## src/rtl/uart_rx.sv

```systemverilog
// 8N1 UART receiver: 2-flop input synchronizer, start-edge detection, mid-bit
// sampling, and a single-entry valid/ready output register with error pulses.
module uart_rx #(
  parameter int CLKS_PER_BIT = 434
) (
  input  logic       rx_clk,
  input  logic       rx_rst,
  input  logic       rx_input,
  output logic [7:0] rx_data,
  output logic       rx_valid,
  input  logic       rx_ready,
  output logic       rx_frame_err,
  output logic       rx_overrun,
  output logic       rx_busy
);

  localparam logic [15:0] HALF_CNT = 16'(CLKS_PER_BIT / 2 - 1);
  localparam logic [15:0] BIT_CNT  = 16'(CLKS_PER_BIT - 1);

  typedef enum logic [1:0] {IDLE, START, DATA, STOP} state_t;

  state_t      state_q, state_d;
  logic        line_s1, line_s2, line_prev;
  logic        line_fall;
  logic [15:0] cnt_q, cnt_d;
  logic [2:0]  idx_q, idx_d;
  logic [7:0]  shreg_q, shreg_d;
  logic [7:0]  data_d;
  logic        valid_d, ferr_d, ovr_d;

  // line_prev tracks the synchronized line so a level held low never re-arms
  assign line_fall = line_prev & ~line_s2;
  assign rx_busy   = (state_q != IDLE);

  always_ff @(posedge rx_clk) begin
    if (rx_rst) begin
      line_s1      <= 1'b1;
      line_s2      <= 1'b1;
      line_prev    <= 1'b1;
      state_q      <= IDLE;
      cnt_q        <= '0;
      idx_q        <= '0;
      shreg_q      <= '0;
      rx_data      <= '0;
      rx_valid     <= 1'b0;
      rx_frame_err <= 1'b0;
      rx_overrun   <= 1'b0;
    end else begin
      line_s1      <= rx_input;
      line_s2      <= line_s1;
      line_prev    <= line_s2;
      state_q      <= state_d;
      cnt_q        <= cnt_d;
      idx_q        <= idx_d;
      shreg_q      <= shreg_d;
      rx_data      <= data_d;
      rx_valid     <= valid_d;
      rx_frame_err <= ferr_d;
      rx_overrun   <= ovr_d;
    end
  end

  always_comb begin
    state_d = state_q;
    cnt_d   = cnt_q + 16'd1;
    idx_d   = idx_q;
    shreg_d = shreg_q;
    data_d  = rx_data;
    valid_d = rx_valid & ~rx_ready;
    ferr_d  = 1'b0;
    ovr_d   = 1'b0;
    unique case (state_q)
      IDLE: begin
        cnt_d = '0;
        if (line_fall) state_d = START;
      end
      START: begin
        if (cnt_q == HALF_CNT) begin
          cnt_d   = '0;
          idx_d   = '0;
          state_d = line_s2 ? IDLE : DATA;
        end
      end
      DATA: begin
        if (cnt_q == BIT_CNT) begin
          cnt_d   = '0;
          shreg_d = {line_s2, shreg_q[7:1]};
          idx_d   = idx_q + 3'd1;
          if (idx_q == 3'd7) state_d = STOP;
        end
      end
      STOP: begin
        if (cnt_q == BIT_CNT) begin
          cnt_d   = '0;
          state_d = IDLE;
          // a consume in the same cycle frees the slot for the new byte
          if (!line_s2) begin
            ferr_d = 1'b1;
          end else if (!rx_valid || rx_ready) begin
            data_d  = shreg_q;
            valid_d = 1'b1;
          end else begin
            ovr_d = 1'b1;
          end
        end
      end
      default: state_d = IDLE;
    endcase
  end

endmodule

```

## config.mk

```make
export PLATFORM = asap7
export DESIGN_NAME = uart_rx
export DESIGN_NICKNAME = d
export VERILOG_FILES = /design/src/rtl/uart_rx.sv
export SDC_FILE = /design/constraint.sdc
export NUM_CORES = 1
export LEC_CHECK = 0
export ABC_CLOCK_PERIOD_IN_PS = 244
export BUFFER_PORTS_ARGS = -buffer_cell BUFx2_ASAP7_75t_R
export CORE_MARGIN = 2.5
export CORE_UTILIZATION = 55
export CORNER = BC
export DETAILED_ROUTE_END_ITERATION = 10
export PLACE_DENSITY = 0.86
export SKIP_LAST_GASP = 1
export SLEW_MARGIN = 15
export SYNTH_ARGS = -nofsm -noshare
export SYNTH_HDL_FRONTEND = slang
export SYNTH_SLANG_ARGS = --single-unit
```

## constraint.sdc

```tcl
# times in ps, capacitances in fF
create_clock -name rx_clk -period 244 [get_ports rx_clk]
set_input_delay 48.8 -clock rx_clk [delete_from_list [all_inputs] [get_ports rx_clk]]
set_output_delay 48.8 -clock rx_clk [all_outputs]
set_load 3 [all_outputs]
```

# Word level (Yosys, flattened, before mapping)
# Cells that the tools add are included.
dict set report word_totals {
  wordCells 61
  out_inout_bits 12
  ff_bits 43
  in_bits 4
}
dict set report classes {
  mux 19
  add_sub_neg 2
  reduce_logical 12
  n_eq_ne 11
  bitwise_logic 6
}
# operator count
set ops {}
lappend ops {{case mux 16 bit (3 select lines)} 1}
lappend ops {{two-way mux 16 bit} 2}
lappend ops {{adder 16 x 1 -> 16 bit, second input constant} 1}
lappend ops {{equality test 16 x 8 -> 1 bit, second input constant} 1}
lappend ops {{equality test 16 x 9 -> 1 bit, second input constant} 1}
lappend ops {{two-way mux 2 bit} 6}
lappend ops {{inequality test 2 bit, second input constant} 5}
lappend ops {{case mux 2 bit (4 select lines)} 1}
lappend ops {{two-way mux 1 bit} 6}
lappend ops {{two-way mux 3 bit} 2}
lappend ops {{case mux 3 bit (2 select lines)} 1}
lappend ops {{AND reduction 5 bit} 1}
lappend ops {{equality test 2 bit, second input constant} 2}
lappend ops {{NOT 1 bit} 4}
lappend ops {{AND reduction 4 bit} 1}
lappend ops {{nonzero test 2 bit} 2}
lappend ops {{OR reduction 4 bit} 1}
lappend ops {{adder 3 x 1 -> 3 bit, second input constant} 1}
lappend ops {{equality test 3 bit, second input constant} 1}
lappend ops {{AND reduction 3 bit} 1}
lappend ops {{OR reduction 3 bit} 1}
lappend ops {{AND 1 bit} 2}
lappend ops {{equality test 2 x 1 -> 1 bit, second input constant} 1}
lappend ops {{logical NOT 2 bit} 1}
lappend ops {{4 further kinds} 4}

# Depth between registers and ports, before layout
# Gate-level depths: netlist of the first run.
dict set report logic_depth {
  word_depth 6
  mapped_depth 7
  depth_no_buf 5
}

# Least setup slack after synthesis of the first run
# OpenSTA, ideal clock, no wires.
dict set report synth_path {
  path_kind {register -> register}
  startpoint {reg cnt_q[3]}
  endpoint {reg cnt_q[15]}
  path_slack_ps 44.1
  arrival_ps 184.9
  setup_time_ps 14.9
  required_ps 229.1
  path_stages_with_launch 7
  synth_period_minus_slack_ps 199.9
  n_path_buf 1
  cell_sequence {DFFHQNx1 > OR5x1 > BUFx3 > OR4x1 > OR2x2 > XOR2x2 > AND2x4}
}
dict set report synth_via {
  elab_chain_len 3
  word_cells_on_any_way 6
  classes_between {1 x add/sub; 2 x eq/ne; 3 x mux}
}
# item line_no
set synth_lines {}
lappend synth_lines {{from (decl)} 25} ;# logic [15:0] cnt_q, cnt_d;
lappend synth_lines {{from (signal assigned)} 53} ;# cnt_q <= cnt_d;
lappend synth_lines {{adder 16 x 1 -> 16 bit (tied with other cells)} 65} ;# cnt_d = cnt_q + 16'd1;
lappend synth_lines {{two-way mux 16 bit (on tied branches)} {78, 85, 93}}
lappend synth_lines {{case mux 16 bit (3 select lines) (*)} 72} ;# unique case (state_q)
# Every way passes the cells marked *; elsewhere a longest branch is shown, timed or not.
# A chain may end at the register's enable or synchronous reset.

# Final worst setup path of the first run
dict set report layout_path {
  startpoint {reg cnt_q[0]}
  endpoint {reg cnt_q[15]}
}
# Same word-level chain as after synthesis.

==> results of run 1 <==
## worst paths after layout
kind                               start         to  depth (start not counted)
worst max register to register  cnt_q[0]  cnt_q[15]                          5
worst min register to register   line_s1    line_s2                          1
worst max-delay path            cnt_q[0]  cnt_q[15]                          5
worst min-delay path            rx_input    line_s1                          2
## state kept, by name (all words and copies together) (netlist names)
| signal | flops |
|---|---|
| line_prev | 1 |
| line_s2 | 1 |
| shreg_q | 8 |
| rx_valid | 1 |
| idx_q | 3 |
| cnt_q | 16 |
| rx_data | 8 |
| rx_overrun | 1 |
| line_s1 | 1 |
| state_q | 2 |
| rx_frame_err | 1 |
## layout make-up
type                            instances  area [um^2]  share of cell area
Clock buffer                            7        1.239             0.03912
Clock inverter                          1       0.1166            0.003682
Inverter                               27        1.181             0.03728
Multi-Input combinational cell        129        13.62              0.4298
Sequential cell                        43        12.54              0.3958
Tap cell                               50        1.458             0.04602
Timing Repair Buffer                   20        1.531             0.04832
## Yosys cell counts (all sizes together)
| cell type | number |
|---|---|
| XOR2 | 3 |
| OAI21 | 2 |
| NAND2 | 32 |
| DFFHQN | 43 |
| OR3 | 7 |
| BUF | 12 |
| OR5 | 2 |
| OA221 | 1 |
| OA211 | 18 |
| NAND3 | 1 |
| NOR2 | 6 |
| AND5 | 3 |
| OA21 | 2 |
| AND2 | 5 |
| AND4 | 3 |
| INV | 27 |
| AOI21 | 3 |
| AOI211 | 3 |
| OR4 | 8 |
| NOR3 | 2 |
| AND3 | 17 |
| OR2 | 11 |
## kinds of logic after synthesis
group,Yosys count,synth area share
xor+xnor,3,0.01690
simple gates,97,0.3333
flops,43,0.4403
compound gates,29,0.1280
buf+inv,39,0.08141
## routing by layer
layer | GRT usage | vias to the layer above
M1 | - | 739
M2 | 0.08370 | 906
M3 | 0.06955 | 48
M4 | 0.01303 | 13
M5 | 0.01004 | 0
M6 | 0 | 0
M7 | 0 | -
## power by group through the flow
| stage | sequential [W] | combinational (W) | clock [W] |
|---|---|---|---|
| floorplan | 0.000294 | 0.000103 | 0 |
| global placement | 0.000304 | 0.0000965 | 0 |
| detailed placement | 0.000305 | 0.0000975 | 0 |
| CTS | 0.000294 | 0.0000987 | 0.000241 |
| global route | 0.000295 | 0.000103 | 0.000249 |
| finish | 0.000294 | 0.0000977 | 0.000241 |
## metrics by stage
step	hold slack, ps	power (W)	utilization	cell area, um^2
floorplan	30.38	0.0003970	-	28.47
global placement	30.55	0.0004009	0.6303	30.33
detailed placement	30.69	0.0004024	0.6303	30.33
CTS	17.71	0.0006342	0.6585	31.68
global route	16.42	0.0006474	0.6585	31.68
finish	18.07	0.0006322	0.6585	31.68
==> flow_summary.toml, run 1 <==
[layout]
fin_cells = 277
antennaDiodeCount = 0
drive_above_1_share = 0.3128
final_cell_mix = "DFFHQNx1, NAND2x1, INVx1"
fillers = 251
final_common_cell = "DFFHQNx1"
layout-area-overhead-vs-synth_pct = 11.26
fin_nets = 230

[global_routing]
grt_max_degree = 22
grt_pass1_wl_um = 729
grt-ovfl-total = 0
first_global_vias = 1597
grt_use_total = 0.03639

[logic_synthesis]
syn_area_um2 = 28.48
synth_area_per_cell_um2 = 0.1350
yosysTopAreaCellShare = 0.4403
netlist_instances = 211
yosys.area.top_type = "DFFHQNx1"
synth_nets = 215
synth.yosys.seq_area_share = 0.4403
ys_types = 27
yosysWarnings = 1
synth.area.top_cells = "DFFHQNx1, NAND2x1, OA211x2, AND3x1, INVx1"
ys_ff_latch = 43

[placed_design]
place_inst = 269
gp_congestion = 0.5202
dp_hpwl_um = 315.2
numPortBuffers = 15
post-place-ws_ps = 39.26

[route]
m2_length_um = 191
vias = 1706
drt_iter0_drc = 68
m4_wirelength_um = 21
routed.top_layer = "M5"
dr.pass1.iters = 2
wirelength_um = 425
via_per_inst = 6.159
drc = 0
m3_length_um = 203
drtAntennaViolNets = 0
wl_per_cell_um = 1.534

[timing]
post-route-period-util = 0.8450
fmax_ghz = 4.850
max-slew-margin-rel = 0.8512
worst_slack_ps = 37.81
slew_violations = 0
tns_ps = 0
rsz0062_at_grt = "no"
fin_crit_ps = 206.2
finalSetupViolations = 0
tightestPinTransition_ps = 47.60
fin_skew_ps = 3.686
final_hold_viol_count = 0

[power]
pwr-share-clk = 0.380
switchingPower_w = 0.0001690
seqPwrFrac = 0.465
power_switching_share = 0.2673
p_leak_nw = 20.38
peakVddDrop_mv = 4.903
combinationalPowerShare = 0.155
p_int_w = 0.0004632
p_per_area_nw_per_um2 = 19960

[floorplan]
start_util = 0.5918
dieHeight_um = 12.20
die-area_um2 = 148.7
std_cell_rows = 25
die_w_um = 12.20
coreArea_um2 = 48.11
ioPinCount = 16

[clock_network]
cts_tree = "done"
clkTransAtPathRegs_ps = 32
clock-sinks = 43
clk_latency_ps = 42
numCtsBuffers = 5
htreeDepth = 2
cts_root_buf = "BUFx2"
cts-resized-gates = 0
cts_buffer_depth = 2
cts_setup_buffers = 0
ctsHoldBuffers = 0

[worst_setup_path]
ff2ff_setup_slack_ps = 38
worst-path-max-fanout = 7
critPathKind = "flip-flop to flip-flop"
crit_buf_inv = 0
slowest_stage = "DFFHQNx1"
crit_chain = "OR5x1, OR4x1, OR2x2, XOR2x2, AND2x4"
max_stage_delay_ps = 59
critical-path-top-delay-family = "simple AND/OR/NAND/NOR gates"
startpoint_type = "flip-flop"
cp-end-kind = "flip-flop"
cp_data_required_time_ps = 278
arrival_ps = 240

[worst_hold_path]
hold_class = "primary input to flip-flop"

[run_status]
status = "finished, final reports clean"

[job]
cap_violations = 0
(Power assumes the default switching activity.)
==> run 2, diff against run 1 <==
--- a/config.mk
+++ b/config.mk
@@ -5,7 +5,7 @@
 export SDC_FILE = /design/constraint.sdc
 export NUM_CORES = 1
 export LEC_CHECK = 0
-export ABC_CLOCK_PERIOD_IN_PS = 244
+export ABC_CLOCK_PERIOD_IN_PS = 205
 export BUFFER_PORTS_ARGS = -buffer_cell BUFx2_ASAP7_75t_R
 export CORE_MARGIN = 2.5
 export CORE_UTILIZATION = 55
==> constraint.sdc (replaced) <==
# times in ps, capacitances in fF
create_clock -name rx_clk -period 205 [get_ports rx_clk]
set_input_delay 41 -clock rx_clk [delete_from_list [all_inputs] [get_ports rx_clk]]
set_output_delay 41 -clock rx_clk [all_outputs]
set_load 3 [all_outputs]
==> run 2 against run 1 <==
Compared with the run above: first-iteration DRC count fell by 7.4%; global-route usage hardly changed; sequential power is 17% higher; critical endpoint unchanged.
==> flow_summary.toml, run 2 (synthesis results as in run 1) <==
[run_status]
status = "finished, final reports clean"

[floorplan]
std_cell_rows = 25
die_w_um = 12.20
ioPinCount = 16
dieHeight_um = 12.20
start_util = 0.5918
die-area_um2 = 148.7
coreArea_um2 = 48.11

[clock_network]
clock-sinks = 43
numCtsBuffers = 5
cts-resized-gates = 0
cts_tree = "done"
htreeDepth = 2
cts_setup_buffers = 0
ctsHoldBuffers = 0
cts_root_buf = "BUFx2"
clkTransAtPathRegs_ps = 32
cts_buffer_depth = 2
clk_latency_ps = 41

[worst_setup_path]
reg2reg_from = "cnt_q[4]"
ff2ff_setup_slack_ps = 7
arrival_ps = 232
cp_data_required_time_ps = 239
critPathKind = "flip-flop to flip-flop"
worst-path-max-fanout = 7
crit_start = "cnt_q[4]"
cp-end-kind = "flip-flop"
startpoint_type = "flip-flop"

[power]
peakVddDrop_mv = 4.892
p_per_area_nw_per_um2 = 21570
p_leak_nw = 22.05

[timing]
post-route-period-util = 0.9663
finalSetupViolations = 0
slew_violations = 0
rsz0062_at_grt = "no"
fin_skew_ps = 3.525
tns_ps = 0
tightestPinTransition_ps = 50.08
max-slew-margin-rel = 0.8435
fmax_ghz = 5.048
fin_crit_ps = 198.1
final_hold_viol_count = 0

[placed_design]
numPortBuffers = 15
gp_congestion = 0.5283
dp_hpwl_um = 320.2
place_inst = 283

[route]
wl_per_cell_um = 1.460
vias = 1755
m2_length_um = 190
m4_wirelength_um = 26
drt_iter0_drc = 63
m3_length_um = 198
drtAntennaViolNets = 0
routed.top_layer = "M5"
via_per_inst = 6.031
drc = 0
wirelength_um = 425
dr.pass1.iters = 3

[global_routing]
grt_max_degree = 22
first_global_vias = 1667
grt-ovfl-total = 0
grt_pass1_wl_um = 721
grt_use_total = 0.03606

[layout]
drive_above_1_share = 0.3527
largest_reg_flops = 16
fin_nets = 244
fillers = 253
fin_cells = 291
final_common_cell = "DFFHQNx1"
regMostFlops = "cnt_q"
antennaDiodeCount = 0
layout-area-overhead-vs-synth_pct = 14.75
final_cell_mix = "DFFHQNx1, NAND2x1, INVx1"
biggestRegsByFlops = "cnt_q x16, rx_data x8, shreg_q x8"

[job]
cap_violations = 0

[worst_hold_path]
hold_class = "primary input to flip-flop"
hp-start = "rx_input"
## run 2: worst paths after layout
| path | to | depth (start not counted) |
|---|---|---|
| setup reg to reg | cnt_q[15] | 5 |
| setup / recovery | cnt_q[15] | 5 |
| hold reg to reg | line_s2 | 1 |
| hold / removal | line_s1 | 2 |
## run 2: final cells by class
cell class	count	area [um^2]	share of cell area
sequential	43	12.54	0.3838
clock inverter	2	0.2041	0.006247
timing repair buffer	34	2.872	0.08791
tap	50	1.458	0.04462
clock buffer	6	0.8019	0.02454
inverter	27	1.181	0.03614
multi-input combinational	129	13.62	0.4168
## run 2: worst max-delay path, cell delays in order (launching register included)
cell,delay [ps]
DFFHQNx1,50
OR5x1,50
OR4x1,33
OR2x2,19
XOR2x2,25
AND2x4,13
## run 2: metrics by stage
step                area, um^2  setup WS [ps]  power [W]  utilization  hold slack, ps
CTS                      32.67          7.449  0.0007082       0.6791           8.960
global placement         31.67          9.462  0.0004919       0.6582           30.81
floorplan                28.47          5.149  0.0004725            -           30.38
detailed placement       31.67          7.471  0.0004922       0.6582           30.97
global route             32.67          3.324  0.0007248       0.6791           7.087
finish                   32.67          6.902  0.0007047       0.6791           10.23
## run 2: report_power, final
part           internal, W  total [W]  switching (W)
Sequential        0.000331   0.000345      0.0000136
Combinational    0.0000634   0.000135      0.0000717
Clock             0.000107   0.000225       0.000117
Total             0.000502   0.000705       0.000203
## run 2: routing by layer
layer / global-route usage / vias up
M1: - / 767
M2: 0.08264 / 919
M3: 0.06854 / 58
M4: 0.01250 / 11
M5: 0.01112 / 0
M6: 0 / 0
M7: 0 / -
